==> src/rtl/rom_stepper_if.sv <==
// rom_stepper_if: bundles the pattern-load port, playback controls and
// playback status of rom_stepper. master = controller/board top,
// slave = the sequencer itself.
interface rom_stepper_if #(
  parameter int WIDTH  = 8,
  parameter int ADDR_W = 4
);
  // Pattern memory write port
  logic              wr_en;
  logic [ADDR_W-1:0] wr_addr;
  logic [WIDTH-1:0]  wr_data;
  // Playback control
  logic              start;
  logic              stop;
  logic              loop;
  logic              dir;
  logic [ADDR_W-1:0] first;
  logic [ADDR_W-1:0] last;
  // Playback status
  logic [WIDTH-1:0]  q;
  logic [ADDR_W-1:0] addr;
  logic              busy;
  logic              tick;
  logic              done;

  modport master (
    output wr_en, wr_addr, wr_data, start, stop, loop, dir, first, last,
    input  q, addr, busy, tick, done
  );

  modport slave (
    input  wr_en, wr_addr, wr_data, start, stop, loop, dir, first, last,
    output q, addr, busy, tick, done
  );
endinterface

==> src/rtl/rom_stepper.sv <==
// rom_stepper: DEPTH x WIDTH pattern memory stepped through an address
// window [first..last] once every TICK_DIV clocks, one-shot or looping,
// counting up or down modulo DEPTH.
// Ports: CLOCK_50 (rising edge), reset (synchronous, active-high),
//        bus (rom_stepper_if.slave: write port, start/stop/loop/dir/
//        first/last controls, q/addr/busy/tick/done status).
// Latency: addr and busy follow start on the sampling edge, q follows
// addr one edge later; tick/done are registered and coincide with the
// addr update of the step that produced them.
module rom_stepper #(
  parameter int WIDTH    = 8,
  parameter int ADDR_W   = 4,
  parameter int TICK_DIV = 50000000
) (
  input  logic         CLOCK_50,
  input  logic         reset,
  rom_stepper_if.slave bus
);

  localparam int DEPTH = 2 ** ADDR_W;
  // Keep the divider at least one bit wide so TICK_DIV=1 still elaborates.
  localparam int DIV_W = (TICK_DIV > 1) ? $clog2(TICK_DIV) : 1;
  localparam logic [DIV_W-1:0] DIV_MAX = DIV_W'(TICK_DIV - 1);

  localparam logic [0:0] ST_IDLE = 1'b0;
  localparam logic [0:0] ST_RUN  = 1'b1;

  logic [WIDTH-1:0]  mem [DEPTH];

  logic [0:0]        state_q, state_d;
  logic [ADDR_W-1:0] addr_q,  addr_d;
  logic [DIV_W-1:0]  div_q,   div_d;
  logic              tick_q,  tick_d;
  logic              done_q,  done_d;
  logic [WIDTH-1:0]  q_q;

  logic              step;

  // A step fires on the last divider count; for TICK_DIV=1 DIV_MAX is 0
  // and the divider never leaves 0, so every RUN cycle is a step.
  assign step = (state_q == ST_RUN) && (div_q == DIV_MAX);

  always_comb begin
    state_d = state_q;
    addr_d  = addr_q;
    div_d   = div_q;
    tick_d  = 1'b0;
    done_d  = 1'b0;
    case (state_q)
      ST_IDLE: begin
        if (bus.start) begin
          state_d = ST_RUN;
          addr_d  = bus.first;
          div_d   = '0;
        end
      end
      ST_RUN: begin
        if (bus.stop) begin
          // stop beats a coincident start; addr freezes where it is
          state_d = ST_IDLE;
          div_d   = '0;
        end else if (bus.start) begin
          addr_d = bus.first;
          div_d  = '0;
        end else if (step) begin
          div_d  = '0;
          tick_d = 1'b1;
          if (addr_q == bus.last) begin
            done_d = 1'b1;
            if (bus.loop) begin
              addr_d = bus.first;
            end else begin
              state_d = ST_IDLE;
            end
          end else if (bus.dir) begin
            // Modulo-DEPTH arithmetic lets a window wrap through 0
            addr_d = addr_q - ADDR_W'(1);
          end else begin
            addr_d = addr_q + ADDR_W'(1);
          end
        end else begin
          div_d = div_q + DIV_W'(1);
        end
      end
      default: begin
        state_d = ST_IDLE;
      end
    endcase
  end

  always_ff @(posedge CLOCK_50) begin
    if (reset) begin
      state_q <= ST_IDLE;
      addr_q  <= '0;
      div_q   <= '0;
      tick_q  <= 1'b0;
      done_q  <= 1'b0;
      q_q     <= '0;
    end else begin
      state_q <= state_d;
      addr_q  <= addr_d;
      div_q   <= div_d;
      tick_q  <= tick_d;
      done_q  <= done_d;
      // Reads the registered play address, so q trails addr by one edge and
      // a write to the addressed word shows up one edge after the write.
      q_q     <= mem[addr_q];
    end
  end

  // Pattern memory is deliberately untouched by reset so a loaded pattern
  // survives a board reset.
  always_ff @(posedge CLOCK_50) begin
    if (bus.wr_en) begin
      mem[bus.wr_addr] <= bus.wr_data;
    end
  end

  assign bus.q    = q_q;
  assign bus.addr = addr_q;
  assign bus.busy = (state_q == ST_RUN);
  assign bus.tick = tick_q;
  assign bus.done = done_q;

endmodule

==> src/flat_wrapper.sv <==
// flat-port wrapper written by rule: the top's interface ports become plain ports
module rom_stepper_flat 
#(
  parameter int WIDTH    = 8,
  parameter int ADDR_W   = 4,
  parameter int TICK_DIV = 50000000
)
  (CLOCK_50, reset, bus_wr_en, bus_wr_addr, bus_wr_data, bus_start, bus_stop, bus_loop, bus_dir, bus_first, bus_last, bus_q, bus_addr, bus_busy, bus_tick, bus_done);
  rom_stepper_if #(.WIDTH(WIDTH), .ADDR_W(ADDR_W)) bus_i ();
  input  logic CLOCK_50;
  input  logic reset;
  input wire logic [$bits(bus_i.wr_en)-1:0] bus_wr_en;
  input wire logic [$bits(bus_i.wr_addr)-1:0] bus_wr_addr;
  input wire logic [$bits(bus_i.wr_data)-1:0] bus_wr_data;
  input wire logic [$bits(bus_i.start)-1:0] bus_start;
  input wire logic [$bits(bus_i.stop)-1:0] bus_stop;
  input wire logic [$bits(bus_i.loop)-1:0] bus_loop;
  input wire logic [$bits(bus_i.dir)-1:0] bus_dir;
  input wire logic [$bits(bus_i.first)-1:0] bus_first;
  input wire logic [$bits(bus_i.last)-1:0] bus_last;
  output wire logic [$bits(bus_i.q)-1:0] bus_q;
  output wire logic [$bits(bus_i.addr)-1:0] bus_addr;
  output wire logic [$bits(bus_i.busy)-1:0] bus_busy;
  output wire logic [$bits(bus_i.tick)-1:0] bus_tick;
  output wire logic [$bits(bus_i.done)-1:0] bus_done;
  assign bus_i.wr_en = bus_wr_en;
  assign bus_i.wr_addr = bus_wr_addr;
  assign bus_i.wr_data = bus_wr_data;
  assign bus_i.start = bus_start;
  assign bus_i.stop = bus_stop;
  assign bus_i.loop = bus_loop;
  assign bus_i.dir = bus_dir;
  assign bus_i.first = bus_first;
  assign bus_i.last = bus_last;
  assign bus_q = bus_i.q;
  assign bus_addr = bus_i.addr;
  assign bus_busy = bus_i.busy;
  assign bus_tick = bus_i.tick;
  assign bus_done = bus_i.done;
  rom_stepper #(.WIDTH(WIDTH), .ADDR_W(ADDR_W), .TICK_DIV(TICK_DIV)) u_core (.CLOCK_50(CLOCK_50), .reset(reset), .bus(bus_i));
endmodule
==> config.mk <==
export PLATFORM = ihp-sg13g2
export DESIGN_NAME = rom_stepper_flat
export DESIGN_NICKNAME = d
export VERILOG_FILES = /design/src/rtl/rom_stepper_if.sv /design/src/rtl/rom_stepper.sv /design/src/flat_wrapper.sv
export SDC_FILE = /design/constraint.sdc
export NUM_CORES = 1
export LEC_CHECK = 0
export BUFFER_PORTS_ARGS = -buffer_cell sg13g2_buf_2
export CORE_ASPECT_RATIO = 0.8
export CORE_MARGIN = 25
export CORE_UTILIZATION = 62
export CTS_BUF_LIST = sg13g2_buf_16
export DETAILED_ROUTE_END_ITERATION = 6
export PLACE_DENSITY = 0.84
export SYNTH_ARGS = -nofsm -noshare
export SYNTH_HDL_FRONTEND = slang
export SYNTH_SLANG_ARGS = --single-unit
==> constraint.sdc <==
create_clock -name CLOCK_50 -period 3.15 [get_ports CLOCK_50]
set_clock_uncertainty 0.2 [all_clocks]
set_input_delay 0.315 -clock CLOCK_50 [delete_from_list [all_inputs] [get_ports CLOCK_50]]
set_output_delay 0.315 -clock CLOCK_50 [all_outputs]
set_load 0.01 [all_outputs]
==> results.md, run 1 <==
- The run finished, with violations left.
- The checks that failed: max-fanout violations.
- Counting every sink on the clock net gives 169.
- The wire length per cell is approximately 31 um.
- The initialized floorplan defines 36 standard-cell rows.
- Using the TritonRoute via totals, the vias-per-cell ratio works out to 6.29.
- The synthesized instance count is 676.
- The number of violations of the max-capacitance limit is 0.
- For this design the static power due to leakage is 0.465 uW.
- Net switching is approximately 17% of the power.
- For this design the ratio of total power to cell area is 387 nW/um^2.
- The global routing's busiest layer is Metal2.
- The initial utilization of the core area, before any placement, comes to 63.6%.
- In this run, synthesis produced a sequential element count of about 170.
- Summed over all nets, the switching power comes to 1220 uW.
- Global routing used 8.96% of the available tracks across all layers.
- In this run the horizontal extent of the chip is between 200 and 250 um.
- The number of setup violations in the final report is 0.
- The data arrival time at the worst-slack endpoint is roughly 2.1 ns.
- The H-tree was split into 5 levels.
- The total grt overflow is 0.
- Per report_power, the clock group accounts for 42.5% of the total.
- Clock-pin slew was measured on the worst setup and hold paths at 0.02 ns.
- The endpoint required time on the critical path is 3.12 ns.
- The path category of the worst min-delay check is in -> reg.
- The core region area is 23600 um^2.
- In the final layout, the share of cells above drive strength 1 is under 10%.
- For this run, global-route usage on Metal3 was measured as 14.7%.
- The count of input and output buffers is 41.
- The first-pass GRT wire length is 44200 um.
- For the worst-skew pair, the clock arrives at the later sink with an insertion delay of 0.29 ns.
- The total standard cell area after synthesis is between 15000 and 20000 um^2.
- The peak clock frequency supported by timing is approximately 0.47 GHz.
- The maximum fanout count along the critical path is 5.
- Power comes to around 7300 uW.
- The worst setup path is of the reg -> reg kind.
- The number of antenna diodes is 0.
- In this run, the combinational gates consume 8.2% of the power.
- The maximum number of pins on one net before global-route repair is 17.
- The number of antenna violations at the first check in global routing is 0.
- The half-perimeter wire length of the detailed placement result is 19800 um.
- The portion of the post-synthesis area used by sequential elements is 55.2%.
- The clock tree from TritonCTS is built.
- The largest total area in the synthesized netlist belongs to dfrbpq_1.
- The height of the die is 189 um.
- The worst setup path is captured at a flop.
- In this run the remaining antenna-violating nets after routing total 0.
- The worst ir drop on vdd is roughly 0.011 V.
- The buffer depth of the longest clock path is 3.
- The final total negative setup slack is 0 ns.
- The number of global-route vias before repair is 6140.
- The cell-internal power is ~6000 uW.
- The setup check on the worst reg-to-reg path leaves a slack of 1.03 ns.
- For the pin with the worst max-slew slack, the measured transition is 1.08 ns.
- The number of max-fanout violations in the final report is 1.
- The violation count after the first detailed-route iteration is 451.
- Subtracting the final worst setup slack from the clock period gives 2.12 ns.
- After detailed routing, the number of remaining DRC violations is 0.
- The share of the cycle needed by the critical path after routing is 67.4%.
- The Metal2 global-route usage is between 20 and 25%.
- In this run the tightest slew margin relative to its limit is 57.0%.
- The number of detailed-route iterations in the first pass is 4.
- Post-CTS repair changed the size of 0 cells.
- The area overhead of the layout relative to synthesis is 24.8%.
- The sequential group share of total power is just under 50%.
- The number of well taps is 0.
- Setup repair after global routing left no endpoint under its margin.
- The number of buffers inserted during clock tree synthesis is 49.
- The area of the die is between 40000 and 50000 um^2.
- Detailed routing inserted a total of about 5800 vias.
- The I/O pin count is 42.
- Each instance of the synthesized netlist takes up on average 22.2 um^2.
- Ranked by total cell area, the synthesized netlist is headed by dfrbpq_1, mux2_1, mux4_1.
- For this run, the number of Yosys warnings is 1.
- The final weighted congestion in routability-driven placement is 0.536.
- The final hold violation count is 0.
- The max-slew violation total from the final report is 0.
- The global routing Metal4 resource utilization is 0.113%.
- The tree is rooted in a buf_16.
- After synthesis, the largest area contributor takes up 55.2% of total cell area.
- STA classifies the critical path startpoint as a flop.
- The distinct cell type count after synthesis is 29.
- For this block, the routed nets add up to between 20000 and 30000 um of wire.
- At the end of the flow, the number of nets in the layout was 944.
==> critical path: stages, from the launching register on <==
cell and delay [ns]:
dfrbpq_1 0.21, nand4_1 0.26, nand3b_1 0.25, nor4_1 0.33
nand2_1 0.22, nor4_1 0.14, dlygate4sd3_1 0.41
==> final timing paths <==
path | from | endpoint | depth (start not counted)
worst max-delay path | u_core.div_q[5]$_SDFFE_PP0P_ | u_core.bus.done$_SDFF_PP0_ | 6
worst min-delay path | bus_wr_data[1] | u_core.mem[8][1]$_DFFE_PP_ | 2
worst max register to register | u_core.div_q[5]$_SDFFE_PP0P_ | u_core.bus.done$_SDFF_PP0_ | 6
worst min register to register | u_core.mem[3][1]$_DFFE_PP_ | u_core.mem[3][1]$_DFFE_PP_ | 1
==> cell families after synthesis <==
group	Yosys count	synth area share (%)
mux	174	24.9
simple gates	169	10.1
other cells	1	0.0484
buf+inv	78	3.86
flops	169	55.2
compound gates	78	5.23
xor+xnor	7	0.677
==> power by group through the flow <==
stage	clock (uW)	combinational, uW	sequential (uW)
after floorplan	0	462	3520
after global placement	0	556	3570
after detailed placement	0	575	3580
after CTS	3100	591	3570
after global routing	3190	647	3600
final	3090	597	3570
==> repair_timing <==
action | in CTS | in global routing
hold buffers | 3 | 1
setup buffers | 0 | 0
hold endpoints to repair | 5 | 1
==> sequential cells by signal, summed over array words and instances (netlist names) <==
register / flops
u_core.mem: 128
u_core.div_q: 26
u_core.bus.q: 8
u_core.bus.addr: 4
u_core.bus.busy: 1
u_core.bus.done: 1
u_core.bus.tick: 1
==> Yosys cell counts <==
cell        n
dfrbpq_1  169
mux2_1    145
buf_1      63
nor2_1     37
a21oi_1    36
nand2_1    32
mux4_1     29
o21ai_1    22
nor3_1     20
and2_1     16
inv_1      12
nand2b_1   11
nand4_1    11
a221oi_1   10
nor2b_1     8
a22oi_1     7
nand3_1     7
nand3b_1    7
xnor2_1     7
or2_1       6
and3_1      4
a21o_1      3
and4_1      3
nor4_1      3
or4_1       3
buf_8       2
buf_2       1
nor4_2      1
tiehi       1
==> placed cells by master, fill, tap and decap left out, drive strengths merged, types with 6 or more instances in the layout <==
cell and instances:
nand2b 11, tiehi 169, or2 6, nand3 7
and2 16, mux4 29, o21ai 22, a22oi 7
nor2 37, nand3b 7, inv 21, a21oi 36
nand2 32, a221oi 10, buf 133, nor3 20
dfrbpq 169, nand4 11, mux2 145, xnor2 7
nor2b 8
==> final cells by class <==
| type | count | area [um^2] |
|---|---|---|
| Timing Repair Buffer | 88 | 751 |
| Clock inverter | 9 | 49.0 |
| Sequential cell | 169 | 8280 |
| Multi-Input combinational cell | 428 | 6140 |
| Tie cell | 169 | 1230 |
| Inverter | 12 | 65.3 |
| Clock buffer | 49 | 2220 |
| Fill cell | 798 | 4840 |
==> routing by layer <==
layer	share of wire (%)	up-vias	wire length, um
Metal5	0.18	-	50
Metal4	2.7	9	763
Metal3	45	155	12800
Metal2	52	2730	14800
Metal1	-	2915	-
==> stage by stage <==
stage	cell area [um^2]	hold slack [ns]	cells	util, %	setup slack [ns]
floorplan	16200	0.0868	844	-	1.45
global placement	16400	0.104	862	69.5	1.20
detailed placement	16400	0.110	862	69.5	1.15
CTS	18700	0.00544	923	79.4	1.09
global route	18700	0.0147	924	79.5	0.816
finish	18700	0.0440	924	79.5	1.03
Power figures use the tool's default switching activity.
==> run 2: changes to the inputs <==
Settings changed: ABC_AREA from default to 1, CORE_UTILIZATION 62 to 55, PLACE_DENSITY 0.84 to 0.79.
Clock period 3.15 ns to 1.8 ns, I/O delays scaled along.
==> results.md, run 2 <==
- The path class of the tightest hold or removal check is in -> reg.
- The part of the total power dissipated in combinational logic is 9.1% (+0.9 points).
- The final total power is 12700 uW (+75%).
- The worst max-slew margin expressed relative to the limit is 85.2% (+28 points).
- The initial core utilization is 56.6% (-7.0 points).
- The layout filler cell count is 1111 (+39%).
- The number of synthesized register bits is 169 (unchanged).
- TritonCTS built the clock tree.
- The total via count in the routed design is 7638 (+31%).
- The total detailed-routing wirelength is 31700 um (+12%).
- The maximum fanout count along the critical path was 3 (-2).
- The utilization of the core after routing is 74.9% (-4.5 points).
- The maximum number of pins on one net before global-route repair is 17 (unchanged).
- The total grt overflow is 0 (unchanged).
- After synthesis, the cell types taking the most area are dfrbpq_1, o21ai_1, nand2_1.
- The width of the chip is 234 um (+4.5%).
- The portion of the post-synthesis area used by sequential elements was 55.5% (+0.36 points).
- The final reports fail on max-fanout violations, negative setup slack.
- The switching power was 2350 uW (+94%).
- The violation count after the first detailed-route iteration is 553 (+23%).
- The share of final-layout standard cells stronger than drive strength 1 is 9.71% (-0.24 points).
- The distinct cell type count after synthesis is 27 (-6.9%).
- The combined area of the multi-input logic cells is 5780 um^2 (-5.8%).
- The height of the die is 197 um (+4.3%).
- The max-slew violation total from the final report is 0 (unchanged).
- The register name with the most flops is u_core.mem.
- The top cell types in the final layout, fill and taps aside, are nand2_1, tiehi, dfrbpq_1, o21ai_1, buf_1.
- The root buffer cell is buf_16.
- The number of nets with antenna violations after detailed routing was 0 (unchanged).
- The number of max-fanout violations in the final report is 1 (unchanged).
- The sort of element at the end of the critical path is a flop.
- Sorting the synthesized cells by how often they occur yields nand2_1, dfrbpq_1, o21ai_1.
- The number of well taps was 0 (unchanged).
- The proportion of power drawn by the clock network is 42.7% (+0.2 points).
- The warning count from the yosys run is 1 (unchanged).
- The final hold violation count is 0 (unchanged).
- The final weighted congestion in routability-driven placement is 0.516 (-3.7%).
- The pin slew with the least headroom to its limit is 0.370 ns (-0.707 ns).
- The share of Yosys cell area claimed by the top area cell type is 55.5% (+0.36 points).
- The post-detailed-route DRC marker count is 0 (unchanged).
- The synthesized instance count came to 967 (+43%).
- The share of the cycle needed by the critical path after routing was 104% (+37 points).
- The Metal4 wire length came to 1450 um (+91%).
- The number of nets in the layout is 1347 (+43%).
- The number of detailed-route iterations in the first pass was 5 (+1).
- The number of antenna violations at the first check in global routing was 0 (unchanged).
- The net switching fraction of the power came to 18.6% (+1.8 points).
- The worst setup path is of the reg -> reg kind.
- The number of buffers inserted during clock tree synthesis is 49 (unchanged).
- The sequential group share of total power is 48.2% (-1.0 points).
- The kind of launch point of the worst setup path is a flop.
- The setup slack of the critical path after layout is -0.0763 ns (-1.10 ns).
- The mean cell area of the mapped netlist was 15.4 um^2 (-31%).
- The count of input and output buffers is 41 (unchanged).
- The cell with the most instances after synthesis is nand2_1.
- The Metal3 wirelength from detailed routing is 14000 um (+9.6%).
- The global-route track usage on Metal3 is 14.6% (-0.063 points).
- The core region area is 26300 um^2 (+12%).
- The data arrival time at the worst-slack endpoint came to 1.84 ns (-0.26 ns).
- The wire length per cell is 23.9 um (-22%).
- The average via count per standard cell is 5.75 (-8.5%).
- The cell-internal power was 10300 uW (+71%).
- From synthesis to final layout, the design area changed by 32.4%.
- The half-perimeter wire length of the detailed placement result came to 22600 um (+14%).
- The count of H-tree levels built during CTS is 5 (unchanged).
- dfrbpq_1 takes more of the synthesized area than any other cell.
- The final critical delay including setup and external delays is 1.88 ns (-0.248 ns).
- Setup repair after global routing could not meet its margin everywhere.
- The placement row count is 38 (+5.6%).
- The first-pass GRT wire length is 48700 um (+10%).
- The number of setup violations in the final report came to 6 (+6).
- The worst ir drop on vdd is 0.0172 V (+59%).
- The overall track demand over capacity in global routing came to 9.02% (+0.053 points).
- The area of the die was 46200 um^2 (+9.0%).
- The clock transition at the registers of the reported paths is 0.02 ns (about the same).
- The I/O pin count is 42 (unchanged).
- The number of violations of the max-capacitance limit came to 0 (unchanged).
- The flow ran to the end, but the final reports show violations.
- The area occupied by registers is 8280 um^2 (about the same).
- The worst-skew pair later-pin latency came to 0.29 ns (about the same).
- The clock net sink count is 169 (unchanged).
- The leakage power total is 0.564 uW (+21%).
- Leaving out fill and tap cells, the most frequent cell in the layout is nand2_1.
- The wire length on Metal2 is 16000 um (+8.4%).
- The number of antenna diodes is 0 (unchanged).
- The global routing Metal4 resource utilization is 0.293% (+0.18 points).
- The total standard cell area after synthesis is 14900 um^2 (-0.65%).
- The number of global-route vias before repair is 7596 (+24%).
- The layer flagged by global routing as most heavily used is Metal2.
- The power density over the cells came to 643 nW/um^2 (+66%).
- The peak clock frequency supported by timing is 0.533 GHz (+13%).
- The number of flip-flops under the largest register name is 128 (unchanged).
- The most used flip-flop cell after synthesis is dfrbpq_1.
- The buffer depth of the longest clock path was 3 (unchanged).
- The endpoint required time on the critical path is 1.76 ns (-1.36 ns).
- The Metal2 global-route usage is 21.9% (about the same).
==> run 2: cell types whose count changed after synthesis, moves of 48 or more <==
cell     previous run  this run
mux2_1            145         3
nand3_1             7        55
a21oi_1            36        89
o21ai_1            22       162
nand2_1            32       182
inv_1              12        85
==> run 2: routing by layer <==
| metal | up-vias | share of wire (%) |
|---|---|---|
| Metal1 | 3905 | - |
| Metal2 | 3470 | 51 |
| Metal3 | 254 | 44 |
| Metal4 | 9 | 4.6 |
| Metal5 | - | 0.55 |
==> run 2: power by group through the flow <==
stage	Sequential [uW]	Combinational (uW)	Clock, uW
after floorplan	6070	759	0
after global placement	6130	1060	0
after detailed placement	6140	1100	0
after CTS	6110	1140	5420
after global routing	6150	1300	5610
final	6120	1150	5420
==> run 2: path summary, 6_finish.rpt <==
kind / endpoint / slack (ns) / cells past startpoint / startpoint
worst min register to register: u_core.mem[6][6]$_DFFE_PP_ / 0.09 / 2 / u_core.mem[6][6]$_DFFE_PP_
worst max-delay path: u_core.div_q[25]$_SDFFE_PP0P_ / -0.08 / 11 / u_core.div_q[1]$_SDFFE_PP0P_
worst max register to register: u_core.div_q[25]$_SDFFE_PP0P_ / -0.08 / 11 / u_core.div_q[1]$_SDFFE_PP0P_
worst min-delay path: u_core.div_q[17]$_SDFFE_PP0P_ / 0.04 / 4 / reset
==> run 2: worst max-delay path, stage by stage (launching register included) <==
cell and delay, ns:
dfrbpq_2 0.19, nand2_2 0.08, nor3_2 0.10, nand4_1 0.16
nor3_2 0.12, buf_2 0.11, nand4_1 0.14, nor3_2 0.15
nand3_1 0.15, nor3_2 0.15, nand4_1 0.12, a21oi_1 0.09
==> run 2: cells by family (layout without fill, tap and decap cells) <==
family	after synthesis	after routing	share of synthesized area, %
AOI/OAI and AO/OA	272	272	17.1
xor gates and xnor gates	7	7	0.682
buffers and inverters	143	336	5.93
DFF	169	169	55.5
muxes	3	3	0.365
other	1	169	0.0487
and+or+nand+nor	372	372	20.4
==> run 2: timing repair <==
action,in CTS,in global routing
cloned,0,0
gates resized for setup,0,16
setup endpoints to repair,1,10
endpoints found under the hold margin,20,0
setup buffers,1,27
hold buffers,17,0
pin swaps,1,9
==> run 2: cell type report <==
cell class                      instances  share of cell area (%)
Multi-Input combinational cell        654                    29.3
Sequential cell                       169                    42.0
Clock buffer                           49                    11.3
Inverter                               85                    2.38
Tie cell                              169                    6.21
Clock inverter                         10                   0.276
Timing Repair Buffer                  192                    8.60
==> run 2: through the flow <==
stage	worst slack, ns	instances	cell area, um^2	hold WS [ns]	setup TNS (ns)
after floorplan	-0.0338	1135	16100	0.0657	-0.0559
after global placement	0.100	1225	16900	0.0745	0
after detailed placement	-0.0134	1225	16900	0.0797	-0.0134
after CTS	-0.000426	1302	19500	0.000358	-0.000426
after global routing	-0.195	1328	19700	0.0481	-1.47
final	-0.0763	1328	19700	0.0394	-0.226
==> run 3: changes to the inputs <==
Settings changed: ABC_AREA 1 to default, BUFFER_PORTS_ARGS -buffer_cell sg13g2_buf_2 to -buffer_cell sg13g2_buf_4.
==> results.md, run 3 (synthesized netlist as in run 1, its figures left out) <==
- The run finished, with violations left.
- The checks that failed: max-fanout violations.
- The overall track demand over capacity in global routing is 8.39% (-0.63 points).
- The number of nets with antenna violations after detailed routing is 0 (unchanged).
- The total grt overflow is 0 (unchanged).
- The clock transition at the registers of the reported paths is 0.02 ns (about the same).
- The number of buffers inserted during clock tree synthesis is 49 (unchanged).
- The critical path is of the reg -> reg type.
- The worst max-slew margin expressed relative to the limit is 84.5% (-0.69 points).
- The number of max-fanout violations in the final report is 1 (unchanged).
- The total detailed-routing wirelength was 28900 um (-8.7%).
- The clock net sink count came to 169 (unchanged).
- The setup slack of the critical path after layout is 0.108 ns (+0.184 ns).
- The wire length per cell is 30.0 um (+26%).
- The layout filler cell count is 1038 (-6.6%).
- The half-perimeter wire length of the detailed placement result came to 20600 um (-8.9%).
- The final critical delay including setup and external delays came to 1.69 ns (-0.184 ns).
- The area overhead of the layout relative to synthesis is 29.1%.
- The pin slew with the least headroom to its limit was 0.388 ns (+0.0172 ns).
- The leakage power total is 0.607 uW (+7.7%).
- Leaving out fill and tap cells, the most frequent cells in the layout are dfrbpq_1, tiehi, mux2_1, buf_1, buf_16.
- The final weighted congestion in routability-driven placement is 0.500 (-3.2%).
- The initial core utilization is 56.8% (+0.22 points).
- The max-slew violation total from the final report was 0 (unchanged).
- The placement row count is 38 (unchanged).
- The peak clock frequency supported by timing came to 0.591 GHz (+11%).
- The average via count per standard cell is 6.07 (+5.5%).
- The power density over the cells came to 658 nW/um^2 (+2.4%).
- The number of well taps is 0 (unchanged).
- The final hold violation count is 0 (unchanged).
- The number of global-route vias before repair was 6189 (-19%).
- The core region area is 26400 um^2 (+0.26%).
- The number of antenna diodes is 0 (unchanged).
- The number of antenna violations at the first check in global routing is 0 (unchanged).
- The share of final-layout standard cells stronger than drive strength 1 is 11.0% (+1.3 points).
- The maximum fanout count along the critical path is 5 (+2).
- Setup repair after global routing left no endpoint under its margin.
- The number of violations of the max-capacitance limit is 0 (unchanged).
- The maximum number of pins on one net before global-route repair is 17 (unchanged).
- The sort of element at the end of the critical path is a flop.
- The combined area of the multi-input logic cells is 6160 um^2 (+6.5%).
- The register name with the most flops is u_core.mem.
- The violation count after the first detailed-route iteration was 472 (-15%).
- The share of the cycle needed by the critical path after routing was 94.0% (-10 points).
- The endpoint required time on the critical path came to 1.74 ns (-0.02 ns).
- The height of the die was 198 um (+0.25%).
- The worst hold path belongs to the class in -> reg.
- The number of flip-flops under the largest register name came to 128 (unchanged).
- The final total negative setup slack is 0 ns (+0.226 ns).
- The data arrival time at the worst-slack endpoint came to 1.64 ns (-0.20 ns).
- The width of the chip is 235 um (+0.26%).
- The clock tree from TritonCTS is built.
- The total via count in the routed design is 5858 (-23%).
- The worst ir drop on vdd is 0.0198 V (+15%).
- The kind of launch point of the worst setup path is a flop.
- The pre-CTS setup slack is 0.0616 ns (+0.0750 ns).
- The cell sitting at the root of the clock tree is a buf_16.
- The I/O pin count is 42 (unchanged).
- The post-detailed-route DRC marker count came to 0 (unchanged).
- The number of detailed-route iterations in the first pass is 5 (unchanged).
- The area of the die is 46400 um^2 (+0.51%).
- The number of setup violations in the final report came to 0 (-6).
- The number of nets in the layout is 985 (-27%).
- The buffer depth of the longest clock path is 3 (unchanged).
- The count of H-tree levels built during CTS is 5 (unchanged).
- The count of input and output buffers is 41 (unchanged).
- The first-pass GRT wire length is 44300 um (-8.9%).
- The worst-skew pair later-pin latency came to 0.29 ns (about the same).
- The area occupied by registers is 8280 um^2 (about the same).
[run 3: cell types whose count changed in the layout (fill, tap and decap cells not counted), sizes merged, moves of 9 or more]
cell and change:
nand2 -151, and2 +13, o21ai -140, mux4 +29, inv -74, nand3 -48, nor2 -9, nand2b -36
mux2 +142, a21oi -53, buf -57
[run 3: worst paths after layout]
kind                                 from                               to  slack, ns  cells past startpoint
max reg2reg  u_core.div_q[3]$_SDFFE_PP0P_  u_core.bus.addr[0]$_SDFFE_PP0P_       0.11                      7
max          u_core.div_q[3]$_SDFFE_PP0P_  u_core.bus.addr[0]$_SDFFE_PP0P_       0.11                      7
min                          bus_first[1]  u_core.bus.addr[1]$_SDFFE_PP0P_       0.03                      4
min reg2reg    u_core.mem[2][0]$_DFFE_PP_       u_core.mem[2][0]$_DFFE_PP_       0.11                      1
[run 3: final cells by class]
class | instances | area share [%]
clock buffer | 49 | 11.5
clock inverter | 9 | 0.253
inverter | 12 | 0.337
multi-input combinational | 428 | 31.8
sequential | 169 | 42.7
tie | 169 | 6.33
timing repair buffer | 129 | 7.11
[run 3: critical path: stages (launching register included)]
cell and delay [ns]:
dfrbpq_1 0.20, nand4_1 0.14, buf_4 0.12, nand3b_1 0.22, or4_1 0.31, a21oi_2 0.14
o21ai_1 0.07, a221oi_1 0.15
[run 3: repair_timing]
item	in CTS	in global routing
endpoints found under the hold margin	29	0
hold buffers	11	0
endpoints found under the setup margin	0	16
setup buffers	0	1
resized for setup	0	3
[run 3: metrics by stage]
step	hold slack, ns	instance area (um^2)	total power (uW)	cells	utilization, %
floorplan	0.0403	16200	6970	844	-
global placement	0.102	16900	7250	895	64.0
detailed placement	0.109	16900	7320	895	64.0
CTS	0.000202	19300	12800	964	73.3
global route	0.00686	19400	13100	965	73.4
finish	0.0313	19400	12800	965	73.4
[run 3: report_power, final]
group / total (uW) / internal (uW) / switching, uW
combinational: 1100 / 678 / 425
clock: 5410 / 3950 / 1460
sequential: 6240 / 5980 / 257
[run 3: layer usage]
layer   up-vias  wire, um  global-route usage, %
Metal1     2997         -                      -
Metal2     2699     14900                   20.7
Metal3      156     13200                   13.6
Metal4        6       837                 0.0471
Metal5        -        32                      0
